The PDK used here is IHP SG13G2 with a modified .lib file: the timing, capacitance and power values were changed, while the .lef, .gds and wire RC files are unchanged. All results below are for the modified .lib, and differ from what the original PDK gives.

===== config.mk =====
export PLATFORM = ihp-sg13g2
export DESIGN_NAME = dcache_share_arbiter
export DESIGN_NICKNAME = d
export VERILOG_FILES = /design/src/rtl/dcache_share_arbiter.sv
export SDC_FILE = /design/constraint.sdc
export NUM_CORES = 1
export LEC_CHECK = 0
export BUFFER_PORTS_ARGS = -buffer_cell sg13g2_buf_1
export CORE_AREA = 18 18 200 203
export CTS_CLUSTER_DIAMETER = 150
export CTS_CLUSTER_SIZE = 4
export DETAILED_ROUTE_END_ITERATION = 10
export DIE_AREA = 0 0 218 221
export LIB_FILES = /design/modified/sg13g2_stdcell_typ_1p20V_25C.lib
export REMOVE_ABC_BUFFERS = 1
export SLEW_MARGIN = 20
export SYNTH_ARGS = -nofsm -noshare
export SYNTH_HDL_FRONTEND = slang
export SYNTH_SLANG_ARGS = --single-unit

===== constraint.sdc =====
create_clock -name clk -period 1.7 [get_ports clk]
set_clock_uncertainty 0.2 [all_clocks]
set_input_delay 0.17 -clock clk [delete_from_list [all_inputs] [get_ports clk]]
set_output_delay 0.17 -clock clk [all_outputs]
set_load 0.005 [all_outputs]

===== src/rtl/dcache_share_arbiter.sv =====
`timescale 1ns/1ps
`default_nettype none
// ============================================================================
// Module   : dcache_share_arbiter
// Purpose  : Round-robin arbiter sharing one data cache between core0 and
//            core1. It tags requests with their source core, steers responses
//            back to that core, caps outstanding requests per core and
//            isolates a core held in reset.
// Options  : DCARB_PERF_EN adds perf_grant0/perf_grant1/perf_conflict
//            32-bit event counters.
// Revision : 1.0 - initial release
// ============================================================================
module dcache_share_arbiter #(
    parameter int CORE_TAG_BITS = 14,
    parameter int MAX_OUTST     = 4
) (
    input  logic                     clk,
    input  logic                     reset_n,
    input  logic                     iso0,
    input  logic                     iso1,
    // core0 request / response
    input  logic                     c0_req_val,
    output logic                     c0_req_rdy,
    input  logic [3:0]               c0_req_op,
    input  logic [31:0]              c0_req_addr,
    input  logic [127:0]             c0_req_data,
    input  logic [15:0]              c0_req_wmask,
    input  logic [CORE_TAG_BITS-1:0] c0_req_tag,
    output logic                     c0_resp_val,
    output logic [CORE_TAG_BITS-1:0] c0_resp_tag,
    // core1 request / response
    input  logic                     c1_req_val,
    output logic                     c1_req_rdy,
    input  logic [3:0]               c1_req_op,
    input  logic [31:0]              c1_req_addr,
    input  logic [127:0]             c1_req_data,
    input  logic [15:0]              c1_req_wmask,
    input  logic [CORE_TAG_BITS-1:0] c1_req_tag,
    output logic                     c1_resp_val,
    output logic [CORE_TAG_BITS-1:0] c1_resp_tag,
    // cache side
    output logic                     dc_req_val,
    input  logic                     dc_req_rdy,
    output logic [3:0]               dc_req_op,
    output logic [31:0]              dc_req_addr,
    output logic [127:0]             dc_req_data,
    output logic [15:0]              dc_req_wmask,
    output logic [CORE_TAG_BITS:0]   dc_req_tag,
    input  logic                     dc_resp_val,
    input  logic [CORE_TAG_BITS:0]   dc_resp_tag,
`ifdef DCARB_PERF_EN
    output logic [31:0]              perf_grant0,
    output logic [31:0]              perf_grant1,
    output logic [31:0]              perf_conflict,
`endif
    output logic                     arb_err
);

    localparam int               CNT_W   = $clog2(MAX_OUTST + 1);
    localparam logic [CNT_W-1:0] CNT_MAX = CNT_W'(MAX_OUTST);
    localparam logic [CNT_W-1:0] CNT_ONE = CNT_W'(1);

    logic             last_q, last_d;
    logic             hold_q, hold_d;
    logic             hold_id_q, hold_id_d;
    logic [CNT_W-1:0] cnt0_q, cnt0_d, cnt1_q, cnt1_d;
    logic             arb_err_q, arb_err_d;

    logic elig0, elig1, gnt, fire, resp_id;
    logic inc0, inc1, dec0, dec1;

    // Eligibility, grant selection (sticky hold first, then round robin) and request mux.
    always_comb begin
        elig0 = reset_n & c0_req_val & ~iso0 & (cnt0_q < CNT_MAX);
        elig1 = reset_n & c1_req_val & ~iso1 & (cnt1_q < CNT_MAX);
        gnt   = 1'b0;
        if (hold_q && (hold_id_q ? elig1 : elig0)) begin
            gnt = hold_id_q;
        end else if (elig0 && elig1) begin
            gnt = ~last_q;
        end else if (elig1) begin
            gnt = 1'b1;
        end
        dc_req_val   = elig0 | elig1;
        fire         = dc_req_val & dc_req_rdy;
        c0_req_rdy   = dc_req_rdy & ~gnt & elig0;
        c1_req_rdy   = dc_req_rdy & gnt & elig1;
        dc_req_op    = gnt ? c1_req_op    : c0_req_op;
        dc_req_addr  = gnt ? c1_req_addr  : c0_req_addr;
        dc_req_data  = gnt ? c1_req_data  : c0_req_data;
        dc_req_wmask = gnt ? c1_req_wmask : c0_req_wmask;
        dc_req_tag   = {gnt, (gnt ? c1_req_tag : c0_req_tag)};
    end

    // Response steering: the core-id bit picks the single destination core.
    always_comb begin
        resp_id     = dc_resp_tag[CORE_TAG_BITS];
        c0_resp_val = reset_n & dc_resp_val & ~resp_id & ~iso0;
        c1_resp_val = reset_n & dc_resp_val &  resp_id & ~iso1;
        c0_resp_tag = dc_resp_tag[CORE_TAG_BITS-1:0];
        c1_resp_tag = dc_resp_tag[CORE_TAG_BITS-1:0];
    end

    // Next-state for pointer, hold and per-core outstanding credit counters.
    always_comb begin
        inc0      = fire & ~gnt;
        inc1      = fire &  gnt;
        dec0      = dc_resp_val & ~resp_id;
        dec1      = dc_resp_val &  resp_id;
        last_d    = fire ? gnt : last_q;
        hold_d    = 1'b0;
        hold_id_d = hold_id_q;
        if (dc_req_val && !dc_req_rdy) begin
            hold_d    = 1'b1;
            hold_id_d = gnt;
        end
        cnt0_d    = cnt0_q;
        cnt1_d    = cnt1_q;
        arb_err_d = arb_err_q;
        // An increment and decrement together cancel; a lone decrement at zero is an error.
        if (inc0 && !dec0) begin
            cnt0_d = cnt0_q + CNT_ONE;
        end else if (dec0 && !inc0) begin
            if (cnt0_q == '0) arb_err_d = 1'b1;
            else              cnt0_d    = cnt0_q - CNT_ONE;
        end
        if (inc1 && !dec1) begin
            cnt1_d = cnt1_q + CNT_ONE;
        end else if (dec1 && !inc1) begin
            if (cnt1_q == '0) arb_err_d = 1'b1;
            else              cnt1_d    = cnt1_q - CNT_ONE;
        end
    end

    // State registers; last resets to 1 so core0 wins the first tie.
    always_ff @(posedge clk or negedge reset_n) begin
        if (!reset_n) begin
            last_q    <= 1'b1;
            hold_q    <= 1'b0;
            hold_id_q <= 1'b0;
            cnt0_q    <= '0;
            cnt1_q    <= '0;
            arb_err_q <= 1'b0;
        end else begin
            last_q    <= last_d;
            hold_q    <= hold_d;
            hold_id_q <= hold_id_d;
            cnt0_q    <= cnt0_d;
            cnt1_q    <= cnt1_d;
            arb_err_q <= arb_err_d;
        end
    end

    assign arb_err = arb_err_q;

`ifdef DCARB_PERF_EN
    logic [31:0] perf_grant0_q, perf_grant0_d;
    logic [31:0] perf_grant1_q, perf_grant1_d;
    logic [31:0] perf_conflict_q, perf_conflict_d;

    // Free-running wrap-around event counters.
    always_comb begin
        perf_grant0_d   = perf_grant0_q   + {31'd0, inc0};
        perf_grant1_d   = perf_grant1_q   + {31'd0, inc1};
        perf_conflict_d = perf_conflict_q + {31'd0, (elig0 & elig1)};
    end

    // Perf counter registers.
    always_ff @(posedge clk or negedge reset_n) begin
        if (!reset_n) begin
            perf_grant0_q   <= '0;
            perf_grant1_q   <= '0;
            perf_conflict_q <= '0;
        end else begin
            perf_grant0_q   <= perf_grant0_d;
            perf_grant1_q   <= perf_grant1_d;
            perf_conflict_q <= perf_conflict_d;
        end
    end

    assign perf_grant0   = perf_grant0_q;
    assign perf_grant1   = perf_grant1_q;
    assign perf_conflict = perf_conflict_q;
`endif

endmodule
`default_nettype wire


===== ihp-sg13g2_excerpts/config.mk =====
# Some lines of ihp-sg13g2/config.mk
# A value set with ?= is a default, which the design's own settings replace.
export DONT_USE_CELLS += \
sg13g2_lgcp_1 \
sg13g2_sighold \
sg13g2_slgcp_1 \
sg13g2_dfrbp_2
export CORE_MARGIN ?= 17.5
export PLACE_DENSITY ?= 0.65
export MIN_ROUTING_LAYER    ?= Metal2
export MAX_ROUTING_LAYER    ?= Metal5

===== ihp-sg13g2_excerpts/tech.lef =====
# Some lines of ihp-sg13g2/lef/sg13g2_tech.lef
LAYER Metal2
  TYPE ROUTING ;
  DIRECTION VERTICAL ;
  PITCH 0.48 ;
  WIDTH 0.20 ;
END Metal2
LAYER Metal3
  TYPE ROUTING ;
  DIRECTION HORIZONTAL ;
  PITCH 0.42 ;
  WIDTH 0.20 ;
END Metal3
LAYER Metal4
  TYPE ROUTING ;
  DIRECTION VERTICAL ;
  PITCH 0.48 ;
  WIDTH 0.20 ;
END Metal4
LAYER Metal5
  TYPE ROUTING ;
  DIRECTION HORIZONTAL ;
  PITCH 0.42 ;
  WIDTH 0.20 ;
END Metal5
# Some lines of ihp-sg13g2/lef/sg13g2_stdcell.lef
SITE CoreSite
  CLASS CORE ;
  SIZE 0.48 BY 3.78 ;
END CoreSite

===== ihp-sg13g2_excerpts/setRC.tcl =====
# Some lines of ihp-sg13g2/setRC.tcl
# Resistance in kohm and capacitance in pF, per um of wire. Final timing uses extracted values instead.
set_layer_rc -layer Metal2 -resistance 2.53519E-03 -capacitance 1.69121E-04
set_layer_rc -layer Metal3 -resistance 1.54329E-03 -capacitance 1.82832E-04
set_layer_rc -layer Metal4 -resistance 6.31424E-04 -capacitance 1.66454E-04
set_layer_rc -layer Metal5 -resistance 6.84051E-04 -capacitance 8.57431E-05
set_wire_rc -signal -resistance 2.07259E-03 -capacitance 1.73072E-04
set_wire_rc -clock -resistance 2.48603E-03 -capacitance 1.44812E-04

===== ihp-sg13g2_excerpts/modified/cells.lib =====
/* modified .lib: these are not the original PDK's values */
/* Excerpt of the modified library that the flow read. Cells: for some kinds of gate, the type with
   the most instances after synthesis of run 1. It also covers part of the worst setup path after
   layout of run 1. Delay tables are given for some arcs of that path, cut to the rows and columns
   near its slews and loads. Where several tables fit an arc's edges, the slowest sets its delay;
   tables that set no delay on this path are left out. The other tables are samples, cut to their
   first index points. Everything else is left out. */
/* /design/modified/sg13g2_stdcell_typ_1p20V_25C.lib (modified) */
library (sg13g2_stdcell_typ_1p20V_25C) {
  delay_model : table_lookup;
  capacitive_load_unit (1,pf);
  leakage_power_unit : "1pW";
  time_unit : "1ns";
  voltage_unit : "1V";
  nom_voltage : 1.2;
  power_lut_template (POWER_7x7ds1) {
    variable_1 : input_transition_time;
    variable_2 : total_output_net_capacitance;
  }
  lu_table_template (TIMING_DELAY_7x7ds1) {
    variable_1 : input_net_transition;
    variable_2 : total_output_net_capacitance;
  }
  power_lut_template (passive_POWER_7x1ds1) {
    variable_1 : input_transition_time;
  }
  cell (sg13g2_a22oi_1) {
    area : 10.8486;
    cell_leakage_power : 104.149;
    pin (Y) {
      direction : "output";
      function : "!((A1*A2)+(B1*B2))";
      max_capacitance : 0.3;
      timing () {
        related_pin : "A1";
        timing_sense : negative_unate;
        timing_type : combinational;
        cell_rise (TIMING_DELAY_7x7ds1) {
          index_1 ("0.0186, 0.0966, 0.174");
          index_2 ("0.001, 0.0234, 0.039");
          values ( \
            "0.0556976, 0.191116, 0.284013", \
            "0.0844888, 0.225422, 0.318703", \
            "0.10161, 0.253976, 0.348092" \
          );
        }
      }
    }
    pin (A1) {
      direction : "input";
      capacitance : 0.00217253;
      rise_capacitance : 0.0021564;
      fall_capacitance : 0.00218865;
    }
    pin (A2) {
      direction : "input";
      capacitance : 0.00216698;
      rise_capacitance : 0.00220294;
      fall_capacitance : 0.00213103;
    }
    pin (B1) {
      direction : "input";
      capacitance : 0.00212651;
      rise_capacitance : 0.00222253;
      fall_capacitance : 0.00203049;
    }
    pin (B2) {
      direction : "input";
      capacitance : 0.00211077;
      rise_capacitance : 0.00215515;
      fall_capacitance : 0.0020664;
    }
  }
  cell (sg13g2_and2_2) {
    area : 10.8864;
    pin (X) {
      direction : "output";
      function : "(A*B)";
      max_capacitance : 0.6;
      timing () {
        related_pin : "B";
        timing_sense : positive_unate;
        timing_type : combinational;
        cell_fall (TIMING_DELAY_7x7ds1) {
          index_1 ("0.0186, 0.0966, 0.174");
          index_2 ("0.001, 0.0468");
          values ( \
            "0.0774769, 0.144738", \
            "0.118712, 0.186876", \
            "0.147918, 0.218195" \
          );
        }
      }
    }
    pin (A) {
      direction : "input";
      capacitance : 0.00182782;
      rise_capacitance : 0.0018307;
      fall_capacitance : 0.00182493;
    }
    pin (B) {
      direction : "input";
      capacitance : 0.00183832;
      rise_capacitance : 0.00188022;
      fall_capacitance : 0.00179642;
    }
  }
  cell (sg13g2_and3_1) {
    area : 12.7008;
    cell_leakage_power : 129.063;
    pin (X) {
      direction : "output";
      function : "(A*B*C)";
      max_capacitance : 0.3;
    }
    pin (A) {
      direction : "input";
      capacitance : 0.00182572;
      rise_capacitance : 0.00182059;
      fall_capacitance : 0.00183084;
    }
    pin (B) {
      direction : "input";
      capacitance : 0.00181038;
      rise_capacitance : 0.0018407;
      fall_capacitance : 0.00178005;
    }
    pin (C) {
      direction : "input";
      capacitance : 0.00181619;
      rise_capacitance : 0.00185516;
      fall_capacitance : 0.00177721;
    }
  }
  cell (sg13g2_buf_1) {
    area : 7.2576;
    cell_leakage_power : 62.8807;
    pin (X) {
      direction : "output";
      function : "A";
      max_capacitance : 0.3;
      internal_power () {
        related_pin : "A";
        rise_power (POWER_7x7ds1) {
          index_1 ("0.0186, 0.0966");
          index_2 ("0.001, 0.0234");
          values ( \
            "0.00794304, 0.00851294", \
            "0.00756584, 0.00803296" \
          );
        }
      }
    }
    pin (A) {
      direction : "input";
      capacitance : 0.00203705;
      rise_capacitance : 0.00206346;
      fall_capacitance : 0.00201065;
    }
  }
  cell (sg13g2_buf_16) {
    area : 45.36;
    pin (X) {
      direction : "output";
      function : "A";
      max_capacitance : 4.8;
      timing () {
        related_pin : "A";
        timing_sense : positive_unate;
        timing_type : combinational;
        cell_fall (TIMING_DELAY_7x7ds1) {
          index_1 ("0.0186, 0.0966, 0.174");
          index_2 ("0.001, 0.3744");
          values ( \
            "0.0631229, 0.12956", \
            "0.100157, 0.167888", \
            "0.124746, 0.194519" \
          );
        }
      }
    }
    pin (A) {
      direction : "input";
      capacitance : 0.0153449;
      rise_capacitance : 0.0156022;
      fall_capacitance : 0.0150876;
    }
  }
  cell (sg13g2_dfrbpq_1) {
    area : 48.9888;
    cell_leakage_power : 301.204;
    pin (Q) {
      direction : "output";
      function : "IQ";
      max_capacitance : 0.3;
      timing () {
        related_pin : "CLK";
        timing_sense : non_unate;
        timing_type : rising_edge;
        cell_fall (TIMING_DELAY_7x7ds1) {
          index_1 ("0.0186, 0.0966");
          index_2 ("0.001, 0.0234");
          values ( \
            "0.165085, 0.223756", \
            "0.205327, 0.264133" \
          );
        }
      }
    }
    pin (CLK) {
      direction : "input";
      capacitance : 0.00285277;
      rise_capacitance : 0.00305843;
      fall_capacitance : 0.00261283;
      internal_power () {
        rise_power (passive_POWER_7x1ds1) {
          index_1 ("0.0186, 0.0966, 0.174");
          values ( \
            "0.0142504, 0.013752, 0.0137861" \
          );
        }
      }
    }
    pin (D) {
      direction : "input";
      capacitance : 0.00146221;
      rise_capacitance : 0.00145182;
      fall_capacitance : 0.00147261;
    }
    pin (RESET_B) {
      direction : "input";
      capacitance : 0.00523926;
      rise_capacitance : 0.00524949;
      fall_capacitance : 0.00523073;
    }
    ff (IQ,IQN) {
      clear : "RESET_B'";
      clocked_on : "CLK";
      next_state : "D";
    }
  }
  cell (sg13g2_inv_1) {
    area : 5.4432;
    cell_leakage_power : 63.0032;
    pin (Y) {
      direction : "output";
      function : "!(A)";
      max_capacitance : 0.3;
      timing () {
        related_pin : "A";
        timing_sense : negative_unate;
        timing_type : combinational;
        cell_rise (TIMING_DELAY_7x7ds1) {
          index_1 ("0.0186, 0.0966");
          index_2 ("0.001, 0.0234, 0.039");
          values ( \
            "0.0255002, 0.105272, 0.15889", \
            "0.0493934, 0.15795, 0.213704" \
          );
        }
      }
    }
    pin (A) {
      direction : "input";
      capacitance : 0.0029248;
      rise_capacitance : 0.00297758;
      fall_capacitance : 0.00287202;
    }
  }
  cell (sg13g2_mux2_1) {
    area : 18.144;
    cell_leakage_power : 167.511;
    pin (X) {
      direction : "output";
      function : "(!S*A0)+(S*A1)";
      max_capacitance : 0.3;
      timing () {
        related_pin : "S";
        timing_sense : negative_unate;
        timing_type : combinational;
        when : "(A0 * !A1)";
        cell_rise (TIMING_DELAY_7x7ds1) {
          index_1 ("0.0186, 0.0966");
          index_2 ("0.001, 0.0234");
          values ( \
            "0.108628, 0.173716", \
            "0.139931, 0.205116" \
          );
        }
      }
      internal_power () {
        related_pin : "S";
        rise_power (POWER_7x7ds1) {
          index_1 ("0.0186, 0.0966");
          index_2 ("0.001, 0.0234");
          values ( \
            "0.00953061, 0.00993024", \
            "0.0094347, 0.00981407" \
          );
        }
      }
    }
    pin (A0) {
      direction : "input";
      capacitance : 0.00272494;
      rise_capacitance : 0.00276655;
      fall_capacitance : 0.00268332;
    }
    pin (A1) {
      direction : "input";
      capacitance : 0.00282692;
      rise_capacitance : 0.00286836;
      fall_capacitance : 0.00278547;
    }
    pin (S) {
      direction : "input";
      capacitance : 0.0049493;
      rise_capacitance : 0.00499466;
      fall_capacitance : 0.00490395;
    }
  }
  cell (sg13g2_nand2b_1) {
    area : 9.072;
    cell_leakage_power : 138.907;
    pin (Y) {
      direction : "output";
      function : "!(!A_N*B)";
      max_capacitance : 0.3;
      timing () {
        related_pin : "A_N";
        timing_sense : positive_unate;
        timing_type : combinational;
        cell_fall (TIMING_DELAY_7x7ds1) {
          index_1 ("0.0186, 0.0966");
          index_2 ("0.001, 0.0234, 0.039");
          values ( \
            "0.0933489, 0.236442, 0.33192", \
            "0.141339, 0.285316, 0.381023" \
          );
        }
      }
    }
    pin (A_N) {
      direction : "input";
      capacitance : 0.00201796;
      rise_capacitance : 0.00204489;
      fall_capacitance : 0.00199103;
    }
    pin (B) {
      direction : "input";
      capacitance : 0.00272283;
      rise_capacitance : 0.00282934;
      fall_capacitance : 0.00261634;
    }
  }
  cell (sg13g2_nor2b_1) {
    area : 9.072;
    cell_leakage_power : 118.535;
    pin (Y) {
      direction : "output";
      function : "!(A+!B_N)";
      max_capacitance : 0.3;
      timing () {
        related_pin : "A";
        timing_sense : negative_unate;
        timing_type : combinational;
        cell_rise (TIMING_DELAY_7x7ds1) {
          index_1 ("0.0186, 0.0966");
          index_2 ("0.001, 0.0234");
          values ( \
            "0.0501572, 0.238685", \
            "0.0827208, 0.288771" \
          );
        }
      }
    }
    pin (A) {
      direction : "input";
      capacitance : 0.00304042;
      rise_capacitance : 0.00311728;
      fall_capacitance : 0.00296356;
    }
    pin (B_N) {
      direction : "input";
      capacitance : 0.00235657;
      rise_capacitance : 0.00238798;
      fall_capacitance : 0.00232517;
    }
  }
  cell (sg13g2_o21ai_1) {
    area : 9.072;
    cell_leakage_power : 144.37;
    pin (Y) {
      direction : "output";
      function : "!((A1+A2)*B1)";
      max_capacitance : 0.3;
      timing () {
        related_pin : "A1";
        timing_sense : negative_unate;
        timing_type : combinational;
        cell_rise (TIMING_DELAY_7x7ds1) {
          index_1 ("0.0186, 0.0966, 0.174");
          index_2 ("0.001, 0.0234");
          values ( \
            "0.0728572, 0.243753", \
            "0.10393, 0.279075", \
            "0.124134, 0.309304" \
          );
        }
      }
    }
    pin (A1) {
      direction : "input";
      capacitance : 0.00266352;
      rise_capacitance : 0.0027367;
      fall_capacitance : 0.00259035;
    }
    pin (A2) {
      direction : "input";
      capacitance : 0.00263907;
      rise_capacitance : 0.00278676;
      fall_capacitance : 0.00249139;
    }
    pin (B1) {
      direction : "input";
      capacitance : 0.00253561;
      rise_capacitance : 0.0026067;
      fall_capacitance : 0.00246452;
    }
  }
  cell (sg13g2_or2_1) {
    area : 9.072;
    cell_leakage_power : 66.6391;
    pin (X) {
      direction : "output";
      function : "(A+B)";
      max_capacitance : 0.3;
    }
    pin (A) {
      direction : "input";
      capacitance : 0.00266625;
      rise_capacitance : 0.00265604;
      fall_capacitance : 0.00267645;
    }
    pin (B) {
      direction : "input";
      capacitance : 0.00248089;
      rise_capacitance : 0.00253688;
      fall_capacitance : 0.00242489;
    }
  }
  cell (sg13g2_or3_1) {
    area : 12.7008;
    pin (X) {
      direction : "output";
      function : "(A+B+C)";
      max_capacitance : 0.3;
      timing () {
        related_pin : "B";
        timing_sense : positive_unate;
        timing_type : combinational;
        cell_fall (TIMING_DELAY_7x7ds1) {
          index_1 ("0.0186, 0.0966, 0.174");
          index_2 ("0.001, 0.0234");
          values ( \
            "0.170382, 0.270115", \
            "0.207842, 0.307931", \
            "0.235635, 0.337828" \
          );
        }
      }
    }
    pin (A) {
      direction : "input";
      capacitance : 0.00280177;
      rise_capacitance : 0.00281319;
      fall_capacitance : 0.00279035;
    }
    pin (B) {
      direction : "input";
      capacitance : 0.00272984;
      rise_capacitance : 0.00276953;
      fall_capacitance : 0.00269015;
    }
    pin (C) {
      direction : "input";
      capacitance : 0.00259533;
      rise_capacitance : 0.00269934;
      fall_capacitance : 0.00249132;
    }
  }
  cell (sg13g2_xnor2_1) {
    area : 14.5152;
    cell_leakage_power : 218.139;
    pin (Y) {
      direction : "output";
      function : "!(A^B)";
      max_capacitance : 0.3;
      timing () {
        related_pin : "A";
        timing_sense : non_unate;
        timing_type : combinational;
        cell_rise (TIMING_DELAY_7x7ds1) {
          index_1 ("0.0186, 0.0966, 0.174");
          index_2 ("0.001, 0.0234, 0.039");
          values ( \
            "0.0685391, 0.234883, 0.348197", \
            "0.103242, 0.275415, 0.389188", \
            "0.124799, 0.310422, 0.425178" \
          );
        }
      }
    }
    pin (A) {
      direction : "input";
      capacitance : 0.00399147;
      rise_capacitance : 0.00401504;
      fall_capacitance : 0.00396791;
    }
    pin (B) {
      direction : "input";
      capacitance : 0.0036127;
      rise_capacitance : 0.00362782;
      fall_capacitance : 0.00359758;
    }
  }
}

(results with the modified .lib)
======== Cells and area after synthesis of run 1, for the excerpt's cell types ========
instances and area
  cell              number  area of all instances (um^2)
  mux2_1            196     3556.2
  buf_1             30      217.7
  dfrbpq_1          10      489.9
  buf_16            5       226.8
  nand2b_1          5       45.4
  o21ai_1           5       45.4
  a22oi_1           4       43.4
  nor2b_1           4       36.3
  inv_1             4       21.8
  and3_1            3       38.1
  or2_1             3       27.2
  or3_1             2       25.4
  xnor2_1           1       14.5
  other types (15)  46      609.6
  all cells         318     5397.7

======== Worst setup path after layout of run 1, arc by arc ========
Loads are pin plus wire capacitance. Wire resistance can move a delay away from a plain table lookup.
start of the path
  kind .................................... register -> output
  launch clock arrival .................... 0.1230 ns
arcs
  cell      timing arc  edges         wire delay to the input (ns)  slew at the input (ns)  fanout  load (pF)  arc delay (ns)  arrival at the output (ns)
  dfrbpq_1  CLK -> Q    rise -> fall  0.0000                        0.0252                  2       0.0081     0.1872          0.3102
  nand2b_1  A_N -> Y    fall -> fall  0.0001                        0.0363                  2       0.0070     0.1425          0.4528
  or3_1     B -> X      fall -> fall  0.0000                        0.0796                  2       0.0059     0.2215          0.6743
  and2_2    B -> X      fall -> fall  0.0000                        0.0554                  2       0.0224     0.1284          0.8028
  buf_8     A -> X      fall -> fall  0.0003                        0.0508                  5       0.0578     0.0966          0.8997
  buf_4     A -> X      fall -> fall  0.0026                        0.0375                  1       0.0169     0.0825          0.9847
  buf_16    A -> X      fall -> fall  0.0002                        0.0278                  8       0.0523     0.0764          1.0614
  buf_8     A -> X      fall -> fall  0.0007                        0.0254                  7       0.0441     0.0814          1.1434
  mux2_1    S -> X      fall -> rise  0.0004                        0.0310                  1       0.0134     0.1495          1.2934
  buf_2     A -> X      rise -> rise  0.0003                        0.0646                  1       0.0151     0.0998          1.3934
end of the path
  data arrival time ....................... 1.3938 ns
  required time ........................... 1.3300 ns
  setup slack ............................. -0.0638 ns

(results with the modified .lib)
==> qor.csv, run 1 <==
metric,value,unit
rsz0062_at_grt,true,
synth_top_area_share,65.9,%
post-dp-hpwl,31.4,mm
die_w,218,um
finalCritPeriodShare,104,%
core,32900,sq um
rows,48,
wl,34.5,mm
drive_above_1_share,23.4,%
hold_path_depth,2,
wl_metal3,15.1,mm
finalWorstSetupSlack,-0.0638,ns
ant_nets,0,
dr.pass1.iters,4,
grt_max_degree,9,
synthTopCellsByArea,"mux2_1 (66%), dfrbpq_1 (9.1%), buf_16 (4.2%)",
worstHoldStart,dc_req_rdy,
grt_pass1_vias,4900,
violations,negative setup slack,
startpoint_type,flop,
end_kind,output port,
ys_seq_area_share,9.08,%
port_buffers,597,
worstPathArrival,1.39,ns
dr_wl_metal4,821,um
hold_end,hold_q,
crit_family,simple AND/OR/NAND/NOR gates,
n_antenna_cell,0,
drt-wirelength-per-cell,36.7,um
yosys.area.top_type,mux2_1,
relSlewSlack,89.0,%
cts_sinks,10,
finalSetupViolCount,91,
power.leakage,1.22,uW
grt_overflow,0,
syn_avg_cell_area,17.0,sq um
peakVddDrop,3.51,mV
slowest_delay,0.22,ns
hold_class,input pin to flop,
cp.required,1.33,ns
critPathKind,flop to output port,
postCtsHoldBufs,0,
die_height,221,um
numCtsBuffers,3,
status,"finished, violations left",
initial_core_util,16.4,%
rr_worst_depth,8,
crit_path_top_delay_cell,or3_1,
cts_tree,done,
final_core_util,33.9,%
clock_latency,0.12,ns
slew_violations,0,
powerDensity,197,nW/um^2
drc_errors,0,
ios,640,
cts.path.max_buffers,2,
die_area,48200,sq um
dp_worst_setup_slack,-0.269,ns
ys_seq_elements,10,
crit_buf_inv,5,
antenna_found_initial,0,
cts_root_buf,buf_8,
grt_pass1_wl,44.5,mm
yosysWarnings,1,
synthToLayoutAreaGrowth,106,%
holdWs,0.0560,ns
synth_cells,318,
clk_pin_slew,0.03,ns
netlist_area,5400,sq um
dr.first_iter.drc_count,215,
gp_congestion,0.679,
critical_path.max_fanout,8,
cap_viol_max_count,0,
worst_pin_slew,0.275,ns
fmax,0.567,GHz
crit_top_cell,buf_8,
r2r_end,cnt0_q[2],
r2r_slack,0.19,ns
htree_levels,1,
nets,1353,
drv_fanout,0,
via_per_inst,5.10,
r2r_start,cnt0_q[2],
num_vias,4792,
synth_cell_types,28,
wl_metal2,18.6,mm
cp_cell_sequence,nand2b_1 > or3_1 > and2_2 > buf_8 > buf_4 > buf_16 > buf_8 > mux2_1 > buf_2,
highest_layer,Metal4,
tapCellCount,0,
finalCriticalPeriod,1.76,ns
timing.final.hold_violations,0,
track_usage,8.44,%
## how the worst max path moves through the flow
stage	from	endpoint	slack [ns]	cells past startpoint
after floorplan	cnt0_q[2]	hold_id_q	-2.54	5
after global placement	reset_n	dc_req_data[4]	-0.05	8
after detailed placement	reset_n	dc_req_data[113]	-0.27	10
after CTS	hold_q	dc_req_data[113]	-0.07	9
after global routing	cnt0_q[2]	dc_req_data[124]	-0.12	9
final	cnt0_q[2]	dc_req_data[119]	-0.06	9
## cells in the mapped netlist
master / count
nand2b_2: 1
nand2b_1: 5
and4_1: 1
a21oi_1: 4
xnor2_1: 1
buf_8: 9
buf_2: 2
nand3b_1: 2
dfrbpq_1: 10
nor2b_1: 4
or3_1: 2
inv_1: 4
buf_4: 9
o21ai_1: 5
a21o_1: 1
nor2_1: 4
nand2_1: 4
or2_1: 3
and3_1: 3
nand3_1: 2
nor3_1: 2
buf_1: 30
and2_1: 3
buf_16: 5
nor2b_2: 1
mux2_1: 196
nor4_1: 1
a22oi_1: 4
## flip-flops by register name, summed over array words and instances, names as in the netlist
signal / flops
last_q: 1
hold_q: 1
cnt0_q: 3
arb_err: 1
hold_id_q: 1
cnt1_q: 3
## cell type report
class	instances	area, sq um
sequential	10	490
timing repair buffer	674	6480
multi-input combinational	249	4080
fill	2187	21800
clock buffer	3	70.8
inverter	4	21.8
## cells in the final DEF (no fill, tap or decap)
cell type / synthesis / layout
nor4_1: 1 / 1
buf_4: 9 / 6
nand2_1: 4 / 4
xnor2_1: 1 / 1
nor2b_2: 1 / 1
a22oi_1: 4 / 4
a21o_1: 1 / 1
nor2_1: 4 / 4
nor3_1: 2 / 2
nand2b_2: 1 / 1
and3_1: 3 / 3
or3_1: 2 / 2
buf_2: 2 / 161
nand2b_1: 5 / 5
buf_16: 5 / 23
nor2b_1: 4 / 4
mux2_2: 0 / 1
a21oi_1: 4 / 4
and4_1: 1 / 1
nand3b_1: 2 / 2
buf_1: 30 / 461
and2_1: 3 / 2
buf_8: 9 / 26
mux2_1: 196 / 195
dfrbpq_1: 10 / 10
or2_1: 3 / 3
and2_2: 0 / 1
o21ai_1: 5 / 5
nand3_1: 2 / 2
inv_1: 4 / 4
## metal layers
metal / GRT usage (%) / up-vias
Metal1: - / 2390
Metal2: 20.8 / 2304
Metal3: 13.6 / 98
Metal4: 0.186 / 0
Metal5: 0 / -
## what timing repair did
action,in CTS,in global routing
cloned,0,0
pin swaps,2,2
setup buffers,6,10
hold endpoints to repair,0,0
endpoints found under the setup margin,176,186
gates resized for setup,159,92
## cell families after synthesis
group / share of synthesized area, %
AND/OR/NAND/NOR: 6.89
flip-flops: 9.08
buffers and inverters: 15.3
AO/OA/AOI/OAI: 2.55
XOR/XNOR: 0.269
multiplexers: 65.9
## report_power, final
part,switching (uW),internal (uW)
Clock,57.6,180
Sequential,32.7,526
Combinational,437,957
Total,528,1660
## per-stage QoR
step	total power [uW]	cell area, sq um	std cells	TNS [ns]
finish	2190	11100	940	-1.12
global route	2290	11100	940	-12.28
CTS	2080	10600	930	-3.21
detailed placement	1680	9630	921	-8.48
global placement	1670	9620	920	-0.345
floorplan	1220	4590	263	-487.66
Note: power is estimated with default switching activity, not from simulation.
==> run 2: changes to the inputs <==
CORE_AREA = 18 18 199 202   (was 18 18 200 203)
DIE_AREA = 0 0 217 220   (was 0 0 218 221)
SKIP_LAST_GASP = 1   (was not set)
clock period = 1.6 ns   (was 1.7 ns; I/O delays follow)
(results with the modified .lib)
==> qor.csv, run 2 (synthesis results as in run 1) <==
metric,value,unit,change
synthToLayoutAreaGrowth,100,%,
dr.first_iter.drc_count,270,,+26%
finalCriticalPeriod,1.70,ns,
num_vias,4765,,-0.56%
largestRegisters,"cnt0_q (3), cnt1_q (3)",,
finalSetupViolCount,161,,+77%
finalCritPeriodShare,106,%,
rsz0062_at_grt,true,,
dr.pass1.iters,4,,unchanged
hold_class,input pin to flop,,
status,"finished, violations left",,
antenna_found_initial,0,,unchanged
postCtsHoldBufs,0,,unchanged
grt_overflow,0,,unchanged
relSlewSlack,89.2,%,+0.13 points
htree_levels,1,,unchanged
violations,negative setup slack,,
timing.final.hold_violations,0,,unchanged
grt_pass1_wl,45.5,mm,+2.3%
dr_wl_metal4,589,um,-28%
numCtsBuffers,3,,unchanged
post-dp-hpwl,31.5,mm,+0.17%
die_area,47700,sq um,-0.91%
finalWorstSetupSlack,-0.0997,ns,-0.0359 ns
wl_metal3,16.1,mm,+6.6%
track_usage,8.63,%,+0.19 points
ant_nets,0,,unchanged
startpoint_type,flop,,
fin_tns_setup,-6.81,ns,-5.68 ns
cts_tree,done,,
drive_above_1_share,17.3,%,-6.1 points
clock_latency,0.12,ns,about the same
end_kind,output port,,
ios,640,,unchanged
critical_path.max_fanout,8,,unchanged
cts.path.max_buffers,2,,unchanged
nets,1355,,+0.15%
peakVddDrop,2.62,mV,-26%
cap_viol_max_count,0,,unchanged
core,32700,sq um,-0.53%
drc_errors,0,,unchanged
gp_congestion,0.687,,+1.2%
die_height,220,um,-0.45%
fmax,0.588,GHz,
port_buffers,597,,unchanged
dp_worst_setup_slack,-0.218,ns,+0.0505 ns
final_cell_mix,"buf_1 (521), mux2_1 (195), buf_2 (109), buf_8 (22), buf_16 (17)",,
drt-wirelength-per-cell,36.4,um,-0.87%
critPathKind,flop to output port,,
wl,34.3,mm,-0.66%
n_antenna_cell,0,,unchanged
rows,48,,unchanged
grt_pass1_vias,4967,,+1.4%
slew_violations,0,,unchanged
cts_sinks,10,,unchanged
mostFrequentLayoutCell,buf_1,,
initial_core_util,16.5,%,+0.087 points
worstPathArrival,1.34,ns,-0.05 ns
cts_root_buf,buf_8,,
wl_metal2,17.6,mm,-5.3%
grt_max_degree,9,,unchanged
die_w,217,um,-0.46%
cp.required,1.24,ns,-0.09 ns
powerDensity,208,nW/um^2,+5.9%
worst_pin_slew,0.272,ns,-0.00327 ns
drv_fanout,0,,unchanged
via_per_inst,5.06,,-0.77%
fillers,2173,,-0.64%
power.leakage,1.22,uW,+0.33%
tapCellCount,0,,unchanged
clk_pin_slew,0.02,ns,about the same
==> run 2: power breakdown <==
part | total, uW | internal (uW) | switching [uW]
clock network | 254 | 192 | 60.9
registers | 596 | 561 | 34.3
logic | 1400 | 953 | 449
total | 2250 | 1710 | 544
==> run 2: metal layers <==
| metal | track usage, % | share of wire [%] |
|---|---|---|
| Metal4 | 0.00934 | 1.7 |
| Metal5 | 0 | 0 |
| Metal2 | 20.1 | 51 |
| Metal3 | 15.0 | 47 |
==> run 2: critical path, cell delays in order, from the launching register on <==
cell and delay (ns):
dfrbpq_2 0.19, nand2b_1 0.14, or3_1 0.22, and2_2 0.12
buf_8 0.10, buf_16 0.08, buf_16 0.07, buf_16 0.07
mux2_1 0.14, buf_2 0.09
==> run 2: area by class of cell <==
| type | instances | area, sq um | share of cell area (%) |
|---|---|---|---|
| timing repair buffer | 676 | 6130 | 56.8 |
| sequential | 10 | 492 | 4.55 |
| multi-input combinational | 249 | 4080 | 37.8 |
| inverter | 4 | 21.8 | 0.202 |
| clock buffer | 3 | 70.8 | 0.655 |
==> run 2: path summary, 6_finish.rpt <==
check,start,to,slack (ns),cells past startpoint
setup / recovery,cnt0_q[2],dc_req_data[0],-0.1,9
hold / removal,dc_req_rdy,hold_q,0.05,2
setup reg to reg,cnt0_q[2],hold_id_q,0.13,10
hold reg to reg,cnt1_q[1],cnt1_q[1],0.11,1
max in group asynchronous,reset_n,cnt0_q[1],0.79,3
min in group asynchronous,reset_n,cnt1_q[0],0.11,2
==> run 2: per-stage QoR <==
stage	cell area (sq um)	hold slack, ns	cells	util [%]	total power (uW)
after detailed placement	9780	0.106	930	29.9	1810
final	10800	0.0526	942	33.0	2250
after CTS	10600	0.0521	941	32.3	2210
after global placement	9770	0.0998	928	29.8	1790
after global routing	10800	0.0690	942	33.0	2370
after floorplan	4590	0.0349	263	-	1300
==> run 2: repair_timing <==
action,CTS,global route
setup buffers,9,1
resized for setup,133,31
setup endpoints to repair,167,194
gates cloned,0,0
pin swaps,2,1
==> run 3: changes to the inputs <==
SKIP_LAST_GASP = not set   (was 1)
(results with the modified .lib)
==> qor.csv, run 3 (synthesis results as in run 1) <==
metric,value,unit,change
grt_overflow,0,,unchanged
clk_pin_slew,0.02,ns,about the same
worstPathArrival,1.34,ns,about the same
tapCellCount,0,,unchanged
drive_above_1_share,17.1,%,-0.16 points
use_metal2,20.2,%,+0.11 points
fin_cells,945,,+0.32%
rsz0062_at_grt,true,,
track_usage,8.66,%,+0.026 points
synthToLayoutAreaGrowth,101,%,
power.leakage,1.22,uW,-0.13%
hold_class,input pin to flop,,
num_vias,4846,,+1.7%
relSlewSlack,89.2,%,unchanged
finalCriticalPeriod,1.70,ns,+0.00338 ns
grtUsagemetal3,15.0,%,about the same
worst_pin_slew,0.272,ns,unchanged
die_w,217,um,unchanged
slew_violations,0,,unchanged
cp.required,1.24,ns,about the same
grt_max_degree,9,,unchanged
critPathKind,flop to output port,,
drv_fanout,0,,unchanged
rows,48,,unchanged
final_area,10800,sq um,+0.19%
cts_root_buf,buf_8,,
core,32700,sq um,unchanged
mostFrequentLayoutCell,buf_1,,
startpoint_type,flop,,
cts_sinks,10,,unchanged
htree_levels,1,,unchanged
drt-wirelength-per-cell,36.7,um,+0.71%
drc_errors,0,,unchanged
largestRegisters,"cnt0_q (3), cnt1_q (3)",,
cts_tree,done,,
grt_util_metal4,0.00934,%,unchanged
grt_pass1_wl,45.6,mm,+0.29%
timing.final.hold_violations,0,,unchanged
finalCritPeriodShare,106,%,+0.21 points
post-dp-hpwl,31.5,mm,unchanged
powerDensity,208,nW/um^2,about the same
numCtsBuffers,3,,unchanged
dr_wl_metal4,709,um,+20%
dr.pass1.iters,4,,unchanged
gp_congestion,0.687,,unchanged
port_buffers,597,,unchanged
wl_metal2,17.8,mm,+0.77%
end_kind,output port,,
finalSetupViolCount,160,,-0.62%
final_core_util,33.1,%,+0.061 points
violations,negative setup slack,,
peakVddDrop,2.62,mV,about the same
dr.first_iter.drc_count,237,,-12%
dpl.cell_count,930,,unchanged
ant_nets,0,,unchanged
wl,34.7,mm,+1.0%
antenna_found_initial,0,,unchanged
cts.path.max_buffers,2,,unchanged
die_area,47700,sq um,unchanged
finalWorstSetupSlack,-0.103,ns,-0.00338 ns
n_antenna_cell,0,,unchanged
clock_latency,0.12,ns,about the same
wl_metal3,16.2,mm,+0.62%
final_cell_mix,"buf_1 (525), mux2_1 (195), buf_2 (108), buf_8 (22), buf_16 (17)",,
status,"finished, violations left",,
top_usage_layer,Metal2,,
critical_path.max_fanout,8,,unchanged
ios,640,,unchanged
initial_core_util,16.5,%,unchanged
nets,1358,,+0.22%
grt_pass1_vias,4965,,-0.040%
via_per_inst,5.13,,+1.4%
die_height,220,um,unchanged
fmax,0.587,GHz,-0.20%
place_area,9780,sq um,unchanged
cap_viol_max_count,0,,unchanged
## run 3: changes by cell type in the layout (fill, tap and decap cells not counted)
cell   change
buf_1      +4
buf_2      -1
## run 3: worst max-delay path, stage by stage, from the launching register on
cell and delay [ns]:
dfrbpq_2 0.19, nand2b_1 0.14, or3_1 0.22, and2_2 0.12
buf_8 0.10, buf_16 0.08, buf_16 0.08, buf_16 0.07
mux2_1 0.13, buf_2 0.09
## run 3: path summary, 6_finish.rpt
check / from / endpoint / slack, ns / depth (start not counted)
setup / recovery: cnt0_q[2] / dc_req_data[97] / -0.10 / 9
hold / removal: dc_req_rdy / hold_q / 0.05 / 2
setup reg to reg: cnt0_q[2] / hold_id_q / 0.13 / 10
hold reg to reg: cnt1_q[1] / cnt1_q[1] / 0.11 / 1
max in group asynchronous: reset_n / cnt0_q[1] / 0.79 / 3
min in group asynchronous: reset_n / cnt1_q[0] / 0.11 / 2
## run 3: what timing repair did
action,4_1_cts,5_1_grt
gates cloned,0,0
setup endpoints to repair,167,194
pin swaps,2,1
setup buffers,9,4
gates resized for setup,144,19
hold buffers,0,0
## run 3: per-stage QoR
stage                     total power (uW)  hold slack (ns)  worst slack [ns]  TNS [ns]
after floorplan                       1300           0.0349             -2.64   -505.31
after global placement                1790           0.0998           -0.0435     -1.40
after detailed placement              1810            0.106            -0.218     -4.76
after global routing                  2370           0.0690            -0.194    -24.13
final                                 2260           0.0526            -0.103     -7.09
after CTS                             2220           0.0521            -0.110    -10.70
## run 3: power breakdown
group	internal, uW	total, uW	switching (uW)
Combinational	954	1410	453
Clock	192	254	60.9
Sequential	561	596	34.3
## run 3: routing by layer
layer | share of wire [%] | up-vias
Metal4 | 2.0 | 0
Metal3 | 47 | 132
Metal5 | 0 | -
Metal1 | - | 2399
Metal2 | 51 | 2315
## run 3: final cells by class
cell class / count / area, sq um
flip-flops and latches: 10 / 492
multi-input cells: 249 / 4080
repair buffers: 679 / 6150
inverters: 4 / 21.8
clock buffers: 3 / 70.8
fillers: 2173 / 21900
